<file path="src/rtl/alu_logic_pkg.sv">
// Shared opcode encoding and status-flag layout for the pipelined bitwise logic unit.
package alu_logic_pkg;

    localparam int FLAG_W    = 4;
    localparam int FLAG_Z    = 0;
    localparam int FLAG_ONES = 1;
    localparam int FLAG_PAR  = 2;
    localparam int FLAG_EQ   = 3;

    typedef enum logic [2:0] {
        OP_AND   = 3'd0,
        OP_OR    = 3'd1,
        OP_XOR   = 3'd2,
        OP_XNOR  = 3'd3,
        OP_NAND  = 3'd4,
        OP_NOR   = 3'd5,
        OP_NOTA  = 3'd6,
        OP_PASSA = 3'd7
    } op_e;

endpackage

</file>
<file path="src/rtl/alu_logic_core.sv">
// Combinational bitwise function and flag generation; sits between the S1 and S2 registers.
module alu_logic_core
    import alu_logic_pkg::*;
#(
    parameter int WIDTH = 16
) (
    input  logic [WIDTH-1:0]  i_a,
    input  logic [WIDTH-1:0]  i_b,
    input  logic [2:0]        i_op,
    output logic [WIDTH-1:0]  o_result,
    output logic [FLAG_W-1:0] o_flags
);

    always_comb begin
        o_result = '0;
        case (op_e'(i_op))
            OP_AND:   o_result = i_a & i_b;
            OP_OR:    o_result = i_a | i_b;
            OP_XOR:   o_result = i_a ^ i_b;
            OP_XNOR:  o_result = ~(i_a ^ i_b);
            OP_NAND:  o_result = ~(i_a & i_b);
            OP_NOR:   o_result = ~(i_a | i_b);
            OP_NOTA:  o_result = ~i_a;
            OP_PASSA: o_result = i_a;
            default:  o_result = i_a;
        endcase
    end

    // EQ looks at the operands, not the result, so it is opcode independent.
    always_comb begin
        o_flags            = '0;
        o_flags[FLAG_Z]    = (o_result == '0);
        o_flags[FLAG_ONES] = &o_result;
        o_flags[FLAG_PAR]  = ^o_result;
        o_flags[FLAG_EQ]   = (i_a == i_b);
    end

endmodule

</file>
<file path="src/rtl/alu_logic_pipe.sv">
// Two-stage valid/ready bitwise logic unit: S1 holds operands, S2 holds result and flags.
module alu_logic_pipe #(
    parameter int WIDTH  = 16,
    parameter int FLAG_W = 4
) (
    input  logic              clk,
    input  logic              rst,
    input  logic              in_valid,
    output logic              in_ready,
    input  logic [WIDTH-1:0]  in_a,
    input  logic [WIDTH-1:0]  in_b,
    input  logic [2:0]        in_op,
    output logic              out_valid,
    input  logic              out_ready,
    output logic [WIDTH-1:0]  out_data,
    output logic [FLAG_W-1:0] out_flags
);
    import alu_logic_pkg::*;

    logic [WIDTH-1:0]  r_a;
    logic [WIDTH-1:0]  r_b;
    logic [2:0]        r_op;
    logic              r_s1_valid;
    logic              r_s2_valid;
    logic [WIDTH-1:0]  r_data;
    logic [FLAG_W-1:0] r_flags;

    logic              w_s1_adv;
    logic              w_s2_adv;
    logic              w_accept;
    logic [WIDTH-1:0]  w_result;
    logic [FLAG_W-1:0] w_flags;

    // A stage may load when it is empty or its contents leave this edge.
    assign w_s2_adv = !r_s2_valid || out_ready;
    assign w_s1_adv = !r_s1_valid || w_s2_adv;
    assign in_ready = w_s1_adv && !rst;
    assign w_accept = in_valid && in_ready;

    alu_logic_core #(
        .WIDTH (WIDTH)
    ) u_core (
        .i_a      (r_a),
        .i_b      (r_b),
        .i_op     (r_op),
        .o_result (w_result),
        .o_flags  (w_flags)
    );

    always_ff @(posedge clk) begin
        if (rst) begin
            r_a        <= '0;
            r_b        <= '0;
            r_op       <= '0;
            r_s1_valid <= 1'b0;
            r_s2_valid <= 1'b0;
            r_data     <= '0;
            r_flags    <= '0;
        end else begin
            if (w_s1_adv)
                r_s1_valid <= w_accept;
            if (w_accept) begin
                r_a  <= in_a;
                r_b  <= in_b;
                r_op <= in_op;
            end
            // S2 data only changes when a new result replaces it, keeping outputs stable otherwise.
            if (w_s2_adv) begin
                r_s2_valid <= r_s1_valid;
                if (r_s1_valid) begin
                    r_data  <= w_result;
                    r_flags <= w_flags;
                end
            end
        end
    end

    assign out_valid = r_s2_valid;
    assign out_data  = r_data;
    assign out_flags = r_flags;

endmodule

</file>
<file path="config.mk">
export PLATFORM = ihp-sg13g2
export DESIGN_NAME = alu_logic_pipe
export DESIGN_NICKNAME = d
export VERILOG_FILES = /design/src/rtl/alu_logic_pkg.sv /design/src/rtl/alu_logic_core.sv /design/src/rtl/alu_logic_pipe.sv
export SDC_FILE = /design/constraint.sdc
export NUM_CORES = 1
export LEC_CHECK = 0
export ABC_AREA = 1
export BUFFER_PORTS_ARGS = -buffer_cell sg13g2_buf_2
export CAP_MARGIN = 20
export CORE_MARGIN = 20
export CORE_UTILIZATION = 55
export DETAILED_ROUTE_END_ITERATION = 12
export GPL_ROUTABILITY_DRIVEN = 0
export PLACE_DENSITY = 0.8
export SYNTH_ARGS = -nofsm -noshare
export SYNTH_HDL_FRONTEND = slang
export SYNTH_SLANG_ARGS = --single-unit
</file>
<file path="constraint.sdc">
create_clock -name clk -period 4.35 [get_ports clk]
set_input_delay 0.6525 -clock clk [delete_from_list [all_inputs] [get_ports clk]]
set_output_delay 0.6525 -clock clk [all_outputs]
set_load 0.05 [all_outputs]
</file>
<file path="ihp-sg13g2_excerpts/config.mk">
# From ihp-sg13g2/config.mk (excerpt)
# The design's config.mk overrides what is set with ?=.
export DONT_USE_CELLS += \
sg13g2_lgcp_1 \
sg13g2_sighold \
sg13g2_slgcp_1 \
sg13g2_dfrbp_2
export CORE_MARGIN ?= 17.5
export PLACE_DENSITY ?= 0.65
export MIN_ROUTING_LAYER    ?= Metal2
export MAX_ROUTING_LAYER    ?= Metal5
</file>
<file path="ihp-sg13g2_excerpts/tech.lef">
# From ihp-sg13g2/lef/sg13g2_tech.lef (excerpt)
LAYER Metal1
  TYPE ROUTING ;
  DIRECTION HORIZONTAL ;
  PITCH 0.42 ;
  WIDTH 0.16 ;
END Metal1
LAYER Metal2
  TYPE ROUTING ;
  DIRECTION VERTICAL ;
  PITCH 0.48 ;
  WIDTH 0.20 ;
END Metal2
LAYER Metal3
  TYPE ROUTING ;
  DIRECTION HORIZONTAL ;
  PITCH 0.42 ;
  WIDTH 0.20 ;
END Metal3
LAYER Metal4
  TYPE ROUTING ;
  DIRECTION VERTICAL ;
  PITCH 0.48 ;
  WIDTH 0.20 ;
END Metal4
LAYER Metal5
  TYPE ROUTING ;
  DIRECTION HORIZONTAL ;
  PITCH 0.42 ;
  WIDTH 0.20 ;
END Metal5
# From ihp-sg13g2/lef/sg13g2_stdcell.lef (excerpt)
SITE CoreSite
  CLASS CORE ;
  SIZE 0.48 BY 3.78 ;
END CoreSite
</file>
<file path="ihp-sg13g2_excerpts/setRC.tcl">
# From ihp-sg13g2/setRC.tcl (excerpt)
# kohm/um and pF/um, for estimates until the routed wires are extracted.
set_layer_rc -layer Metal2 -resistance 2.53519E-03 -capacitance 1.69121E-04
set_layer_rc -layer Metal3 -resistance 1.54329E-03 -capacitance 1.82832E-04
set_layer_rc -layer Metal4 -resistance 6.31424E-04 -capacitance 1.66454E-04
set_layer_rc -layer Metal5 -resistance 6.84051E-04 -capacitance 8.57431E-05
set_wire_rc -signal -resistance 2.07259E-03 -capacitance 1.73072E-04
set_wire_rc -clock -resistance 2.48603E-03 -capacitance 1.44812E-04
</file>
<file path="ihp-sg13g2_excerpts/cells.lib">
/* Parts of the Liberty data used for synthesis and timing (excerpt, values as in the source).
   Cells: for some kinds of gate, the type with the most instances after synthesis of the first run.
   Some cells of the worst setup path after synthesis of the first run are included. Delay tables
   are given for some arcs of that path, cut to the rows and columns near its slews and loads. Other
   cells, attributes and tables are omitted. */
/* ihp-sg13g2/lib/sg13g2_stdcell_typ_1p20V_25C.lib */
library (sg13g2_stdcell_typ_1p20V_25C) {
  delay_model : table_lookup;
  capacitive_load_unit (1,pf);
  leakage_power_unit : "1pW";
  time_unit : "1ns";
  voltage_unit : "1V";
  input_threshold_pct_fall : 50;
  input_threshold_pct_rise : 50;
  nom_temperature : 25;
  nom_voltage : 1.2;
  output_threshold_pct_fall : 50;
  output_threshold_pct_rise : 50;
  slew_lower_threshold_pct_fall : 20;
  slew_lower_threshold_pct_rise : 20;
  slew_upper_threshold_pct_fall : 80;
  slew_upper_threshold_pct_rise : 80;
  operating_conditions (sg13g2_stdcell_typ_1p20V_25C) {
    process : 1;
    temperature : 25;
    voltage : 1.2;
  }
  lu_table_template (TIMING_DELAY_7x7ds1) {
    variable_1 : input_net_transition;
    variable_2 : total_output_net_capacitance;
  }
  cell (sg13g2_and2_1) {
    area : 9.072;
    pin (X) {
      direction : "output";
      function : "(A*B)";
      timing () {
        related_pin : "B";
        timing_sense : positive_unate;
        timing_type : combinational;
        cell_rise (TIMING_DELAY_7x7ds1) {
          index_1 ("0.0966, 0.174");
          index_2 ("0.039, 0.0648");
          values ( \
            "0.21506, 0.286705", \
            "0.237393, 0.309169" \
          );
        }
      }
    }
    pin (A) {
      direction : "input";
      capacitance : 0.00254256;
      rise_capacitance : 0.00254437;
      fall_capacitance : 0.00254074;
    }
    pin (B) {
      direction : "input";
      capacitance : 0.00253612;
      rise_capacitance : 0.0025895;
      fall_capacitance : 0.00248274;
    }
  }
  cell (sg13g2_buf_4) {
    area : 14.5152;
    pin (X) {
      direction : "output";
      function : "A";
      timing () {
        related_pin : "A";
        timing_sense : positive_unate;
        timing_type : combinational;
        cell_fall (TIMING_DELAY_7x7ds1) {
          index_1 ("0.0186, 0.0966, 0.174");
          index_2 ("0.001, 0.0936");
          values ( \
            "0.0624446, 0.126646", \
            "0.0998451, 0.165055", \
            "0.124525, 0.191821" \
          );
        }
      }
    }
    pin (A) {
      direction : "input";
      capacitance : 0.00370215;
      rise_capacitance : 0.0038592;
      fall_capacitance : 0.00354511;
    }
  }
  cell (sg13g2_inv_1) {
    area : 5.4432;
    cell_leakage_power : 63.0032;
    pin (Y) {
      direction : "output";
      function : "!(A)";
      timing () {
        related_pin : "A";
        timing_sense : negative_unate;
        timing_type : combinational;
        cell_rise (TIMING_DELAY_7x7ds1) {
          index_1 ("0.0186, 0.0966");
          index_2 ("0.001, 0.0234");
          values ( \
            "0.0205647, 0.0848969", \
            "0.0398334, 0.127379" \
          );
        }
      }
    }
    pin (A) {
      direction : "input";
      capacitance : 0.00286745;
      rise_capacitance : 0.0029192;
      fall_capacitance : 0.00281571;
    }
  }
  cell (sg13g2_nand2_1) {
    area : 7.2576;
    cell_leakage_power : 81.2456;
    pin (Y) {
      direction : "output";
      function : "!(A*B)";
    }
    pin (A) {
      direction : "input";
      capacitance : 0.00288593;
      rise_capacitance : 0.00292764;
      fall_capacitance : 0.00284422;
    }
    pin (B) {
      direction : "input";
      capacitance : 0.00297812;
      rise_capacitance : 0.00309603;
      fall_capacitance : 0.0028602;
    }
  }
  cell (sg13g2_nor2_1) {
    area : 7.2576;
    cell_leakage_power : 82.9235;
    pin (Y) {
      direction : "output";
      function : "!(A+B)";
    }
    pin (A) {
      direction : "input";
      capacitance : 0.00304068;
      rise_capacitance : 0.00301218;
      fall_capacitance : 0.00306918;
    }
    pin (B) {
      direction : "input";
      capacitance : 0.00291906;
      rise_capacitance : 0.00299277;
      fall_capacitance : 0.00284534;
    }
  }
}
</file>
# Cells and area after synthesis of the first run, for the excerpt's cell types
# lib_cell count area_um2
set synth_cell_usage {}
lappend synth_cell_usage {nand2_1 199 1444.3}
lappend synth_cell_usage {nor2_1 193 1400.7}
lappend synth_cell_usage {inv_1 92 500.8}
lappend synth_cell_usage {buf_4 6 87.1}
lappend synth_cell_usage {and2_1 1 9.1}
lappend synth_cell_usage {{other types (24)} 330 5738.9}
lappend synth_cell_usage {total 821 9180.9}

# Worst setup path after synthesis of the first run, arc by arc
# OpenSTA, ideal clock, no wires.
dict set report synth_launch {
  kind {in2out}
  port_arrival_ns 0.6525
}
# lib_cell pins edges in_slew_ns fanout load_pF cell_delay_ns
set synth_path_arcs {}
lappend synth_path_arcs {buf_4 {A -> X} {fall -> fall} 0.0000 5 0.0140 0.0625}
lappend synth_path_arcs {inv_1 {A -> Y} {fall -> rise} 0.0253 9 0.0234 0.0884}
lappend synth_path_arcs {and2_1 {B -> X} {rise -> rise} 0.1015 2 0.0529 0.2552}
dict set report synth_capture {
  arrival_time_ns 1.0586
  t_required_ns 3.6975
  slack_ns 2.6389
}

==> flow_summary_export.csv, run 1 <==
group,metric,value,unit
detailed_routing,metal3_length,8640,um
power_and_ir_drop,p_comb_share,24.7,%
cells_and_area,nFillCells,958,
power_and_ir_drop,clockPowerShare,27.6,%
floorplan,start_util,57.2,%
power_and_ir_drop,seq_power_share,47.6,%
synthesis,ys.flop_type,"dfrbpq_1",
sta,fmax,475,MHz
cells_and_area,area_growth,12.2,%
power_and_ir_drop,switching_share,27.2,%
sta,fin_crit_sh,48.4,%
floorplan,design.core.area,16000,um^2
detailed_routing,first_iter_violations,180,
grt,grt.total_usage,8.79,%
detailed_routing,finalWirelength,17900,um
power_and_ir_drop,p_sw,0.438,mW
synthesis,syn_area_per_cell,11.2,um^2
power_and_ir_drop,pwr_density_cell,156,nW/um^2
cts,ctsResizeCount,0,
detailed_routing,wl_per_cell,18.5,um
cts,cts_tree,"done",
sta,min_period,2.11,ns
cells_and_area,multi_input_area,5240,um^2
grt,grt_pass1_wl,28900,um
grt,grt_pass1_vias,4919,
sta,hold_viol_final,0,
cts,path_clk_slew,0.03,ns
synthesis,synth_area_leaders,"dfrbpq_1 (30%), nand2_1 (16%), nor2_1 (15%), o21ai_1 (5.7%), inv_1 (5.5%)",
cts,htree_levels,4,
critical_path,critPathLaunchType,"register",
detailed_routing,vias,5026,
sta,worst_slack,2.24,ns
grt,overflow,0,
grt,antenna_found_initial,0,
floorplan,die_h,169,um
critical_path,critPathCaptureType,"register",
place,dp_cells,943,
cells_and_area,seqCellArea,2790,um^2
sta,relSlewSlack,84.1,%
power_and_ir_drop,p_int,1.17,mW
place,io_buffers,60,
floorplan,num_rows,33,
run_status,status,"finished, violations left",
floorplan,io_pins,61,
synthesis,yosys-top-cells-count,"nand2_1 (199), nor2_1 (193), inv_1 (92)",
place,placed_cell_area,9870,um^2
floorplan,nWellTaps,0,
detailed_routing,drc,0,
cts,cts.hold.buffers_added,0,
power_and_ir_drop,leakage,393,nW
detailed_routing,routed-wl-metal4,512,um
cells_and_area,final_cells,967,
synthesis,yosys_warnings,1,
cts,clock_latency,0.33,ns
sta,final-max-slew-violation-count,0,
detailed_routing,top_layer_used,"Metal4",
critical_path,crit_start,"r_op[1]",
cells_and_area,final_area,10300,um^2
synthesis,yosys.area.top_type_share,30.4,%
sta,rsz0062_at_grt,"false",
sta,worst_slew_pin_slew,0.398,ns
sta,drv_fanout,1,
place,dp_hpwl,14600,um
floorplan,dieWidth,169,um
floorplan,dieArea,28600,um^2
worst_hold_path,hold_start,"out_flags[0]",
synthesis,synth_most_common_cell,"nand2_1",
detailed_routing,routedLengthmetal2,8730,um
place,dp_slack,2.28,ns
critical_path,path_class,"reg -> reg",
cts,cts_setup_buffers,0,
cells_and_area,layout-drive-gt1-share,15.6,%
critical_path,cp.required,4.56,ns
critical_path,rr_startpoint,"r_op[1]",
run_status,violations,"fanout limit",
cts,clk_path_buf_depth,2,
grt,grt_max_degree,17,
sta,fin_skew,0.00729,ns
detailed_routing,drtAntennaViolNets,0,
synthesis,synth_cells,821,
sta,setup_viol,0,
critical_path,arrival,2.32,ns
cells_and_area,final_nets,1001,
synthesis,ys_types,29,
synthesis,ys_seq_area_share,30.4,%
sta,finalSetupTns,0,ns
detailed_routing,drt_pass1_iterations,4,
cells_and_area,diodes,0,
synthesis,yosysTopAreaCell,"dfrbpq_1",
synthesis,synth_area,9180,um^2
synthesis,ys_seq_elements,57,
worst_hold_path,hold_path.class,"reg -> reg",
cts,cts_sinks,57,
cts,root_buffer,"buf_4",
job,cap_violations,0,
critical_path,path_max_fanout,8,
detailed_routing,via_per_inst,5.20,
power_and_ir_drop,irDropWorstVdd,6490,uV
cts,cts_buffers,17,
[area by class of cell]
type	instances	area share, %
repair buffers	104	8.38
clock buffers	17	3.80
multi-input cells	627	50.9
tie cells	57	4.02
clock inverters	7	0.370
inverters	98	5.43
flip-flops and latches	57	27.1
[worst max-delay path, stage by stage, from the launching register on]
cell and delay [ns]:
dfrbpq_1 0.24, buf_1 0.20, nor2_2 0.09, nand2_2 0.08, buf_1 0.18, buf_1 0.27, nor2_2 0.07, nor2_1 0.08
nor2_2 0.07, nor2_2 0.11, xor2_1 0.17, nand2_1 0.10, nand2_2 0.05, xnor2_1 0.09, nand2_1 0.06, nor2b_2 0.09
nor2b_2 0.05
[power by group through the flow]
stage	registers [mW]	clock network, mW	logic (mW)
6_report	0.768	0.445	0.398
5_1_grt	0.770	0.477	0.445
4_1_cts	0.767	0.454	0.396
2_1_floorplan	0.784	0	0.305
3_5_place_dp	0.774	0	0.393
3_3_place_gp	0.773	0	0.386
[final timing paths]
path         slack, ns      endpoint  cells past startpoint
max               2.24  out_flags[2]                     16
min               0.31  out_flags[0]                      2
max reg2reg       2.24  out_flags[2]                     16
min reg2reg       0.31  out_flags[0]                      2
[metal layers]
layer	up-vias	track usage (%)
Metal1	2771	-
Metal2	2181	20.5
Metal3	74	15.1
Metal4	0	0.0800
Metal5	-	0
[per-stage QoR]
step           hold slack (ns)  utilization (%)  power (mW)
2_1_floorplan            0.295                -        1.09
3_3_place_gp             0.296             61.5        1.16
3_5_place_dp             0.299             61.5        1.17
4_1_cts                  0.310             64.2        1.62
5_1_grt                  0.333             64.2        1.69
6_report                 0.306             64.2        1.61
[logic make-up after synthesis]
kind of cell              share of synthesized area, %
other                                           0.0791
DFF                                               30.4
xor gates and xnor gates                          3.32
AOI/OAI and AO/OA                                 11.0
buffers and inverters                             12.4
and+or+nand+nor                                   42.8
[cell usage in the layout, fill, tap and decap left out, drive strengths merged]
master,Yosys,final
tiehi,1,57
dfrbpq,57,57
inv,98,105
nand2b,9,9
nor2,222,222
a21oi,53,53
o21ai,58,58
nor3,4,4
nand4,6,6
or4,1,1
xnor2,19,19
nand3,12,12
buf,38,121
and2,1,1
nor4,1,1
xor2,2,2
nor2b,4,4
nand2,235,235
[sequential cells by signal, summed over array words and instances, names as in the netlist]
| name | flops |
|---|---|
| out_valid | 1 |
| out_flags | 4 |
| r_s1_valid | 1 |
| r_op | 3 |
| r_b | 16 |
| r_a | 16 |
| out_data | 16 |
Power figures use the tool's default switching activity.
==> inputs of run 2 (changes only) <==
Settings changed: PLACE_DENSITY 0.8 to 0.83.
Clock period 4.35 ns to 1.8 ns, I/O delays scaled along.
==> run 2 against run 1 <==
  * The flow still finishes with violations (fanout limit)
  * Register-to-register slack lost 2.1 ns
  * Combinational power grew 150%
  * Die area is the same
  * First-iteration DRC count grew 64%
  * Clock-buffer cell count is the same
  * Total power grew 140%
  * Cell count grew 1.8%
  * Via count grew 0.48%
  * Final area grew 2.5%
  * Critical path type unchanged
  * Largest cell class unchanged
==> flow_summary_export.csv, run 2 (same netlist as run 1, synthesis figures left out) <==
group,metric,value,unit
detailed_routing,metal3_length,8330,um
critical_path,cp.required,2.02,ns
cts,path_clk_slew,0.03,ns
job,cap_violations,0,
sta,relSlewSlack,87.1,%
sta,fin_skew,0.00304,ns
detailed_routing,vias,5050,
cts,clock_latency,0.34,ns
sta,fmax,607,MHz
cells_and_area,seqCellArea,2800,um^2
detailed_routing,wl_per_cell,18.1,um
sta,finalSetupTns,0,ns
sta,setup_viol,0,
cts,cts.hold.buffers_added,0,
critical_path,rr_endpoint,"out_flags[2]",
power_and_ir_drop,pwr_density_cell,370,nW/um^2
floorplan,design.core.area,16000,um^2
cells_and_area,final_cells,984,
place,dp_cells,956,
power_and_ir_drop,power.total,3.91,mW
grt,grt_max_degree,17,
sta,drv_fanout,1,
place,dp_slack,0.0157,ns
floorplan,dieWidth,169,um
cells_and_area,area_growth,15.0,%
cts,clk_path_buf_depth,2,
grt,grt_pass1_vias,4945,
floorplan,dieArea,28600,um^2
detailed_routing,routedLengthmetal2,8720,um
critical_path,crit_end,"out_flags[2]",
detailed_routing,routed-wl-metal4,794,um
sta,min_period,1.65,ns
critical_path,reg2reg_depth,16,
floorplan,start_util,57.2,%
detailed_routing,via_per_inst,5.13,
power_and_ir_drop,irDropWorstVdd,6560,uV
sta,final-max-slew-violation-count,0,
sta,worst_slew_pin_slew,0.324,ns
critical_path,critPathCaptureType,"register",
grt,grt_pass1_wl,29200,um
detailed_routing,first_iter_violations,296,
cts,cts_sinks,57,
worst_hold_path,hold_path.class,"in -> reg",
sta,worst_slack,0.153,ns
detailed_routing,drt_pass1_iterations,4,
cells_and_area,diodes,0,
critical_path,crit_start,"r_op[1]",
grt,grt.total_usage,8.80,%
critical_path,r2r_slack,0.15,ns
critical_path,rr_startpoint,"r_op[1]",
cells_and_area,mostFrequentLayoutCell,"nand2_1",
cells_and_area,nFillCells,943,
floorplan,io_pins,61,
power_and_ir_drop,leakage,384,nW
detailed_routing,drc,0,
place,dp_hpwl,14800,um
floorplan,num_rows,33,
place,io_buffers,60,
grt,overflow,0,
critical_path,path_max_fanout,7,
cells_and_area,multi_input_area,5250,um^2
grt,antenna_found_initial,0,
cts,cts_tree,"done",
cells_and_area,mostFrequentLayoutCells,"nand2_1 (198), nor2_1 (191), inv_1 (99)",
detailed_routing,finalWirelength,17900,um
cts,root_buffer,"buf_4",
cells_and_area,final_nets,1018,
floorplan,nWellTaps,0,
critical_path,critPathLaunchType,"register",
cts,htree_levels,4,
detailed_routing,drtAntennaViolNets,0,
run_status,status,"finished, violations left",
sta,hold_viol_final,0,
critical_path,path_class,"reg -> reg",
cells_and_area,layout-drive-gt1-share,17.6,%
cells_and_area,post-route-util,65.8,%
cts,cts_buffers,17,
critical_path,arrival,1.87,ns
sta,fin_crit_sh,91.5,%
floorplan,die_h,169,um
run_status,violations,"fanout limit",
-- run 2: metal layers --
layer | global-route usage [%] | up-vias | share of wire [%]
Metal1 | - | 2802 | -
Metal2 | 21.3 | 2139 | 49
Metal3 | 14.6 | 109 | 47
Metal4 | 0 | 0 | 4.4
Metal5 | 0 | - | 0
-- run 2: what timing repair did --
item | 4_1_cts | 5_1_grt
gates resized for setup | 0 | 10
endpoints found under the hold margin | 0 | 0
setup buffers | 0 | 4
endpoints found under the setup margin | 0 | 3
-- run 2: worst min-delay path by stage --
stage / startpoint / endpoint / cells past startpoint
2_1_floorplan: r_s1_valid / r_s1_valid / 2
5_1_grt: rst / out_valid / 2
6_report: rst / out_valid / 2
4_1_cts: rst / out_valid / 2
3_5_place_dp: out_flags[0] / out_flags[0] / 2
3_3_place_gp: out_flags[0] / out_flags[0] / 2
-- run 2: cell type report --
cell class / instances / area share [%]
multi-input cells: 627 / 49.7
flip-flops and latches: 57 / 26.5
repair buffers: 121 / 10.5
inverters: 98 / 5.29
tie cells: 57 / 3.92
clock buffers: 17 / 3.71
clock inverters: 7 / 0.361
-- run 2: critical path: stages (launching register included) --
cell,delay (ns)
dfrbpq_2,0.24
buf_1,0.11
nand3_1,0.06
buf_4,0.11
buf_1,0.09
nand2_1,0.06
nand2_1,0.04
nand2_1,0.05
nor2_1,0.18
nand2_1,0.13
nand2_2,0.07
nand2_1,0.07
nand2_2,0.05
xnor2_1,0.09
nand2_1,0.06
nor2b_2,0.09
nor2b_2,0.04
-- run 2: power breakdown --
group / internal, mW / switching [mW]
clock: 0.681 / 0.392
combinational: 0.371 / 0.609
sequential: 1.81 / 0.0533
-- run 2: through the flow --
step                hold slack (ns)  cell area (um^2)
CTS                          0.0665             10500
global route                 0.0561             10600
finish                       0.0777             10600
floorplan                     0.295              9590
global placement              0.298             10100
detailed placement            0.297             10100
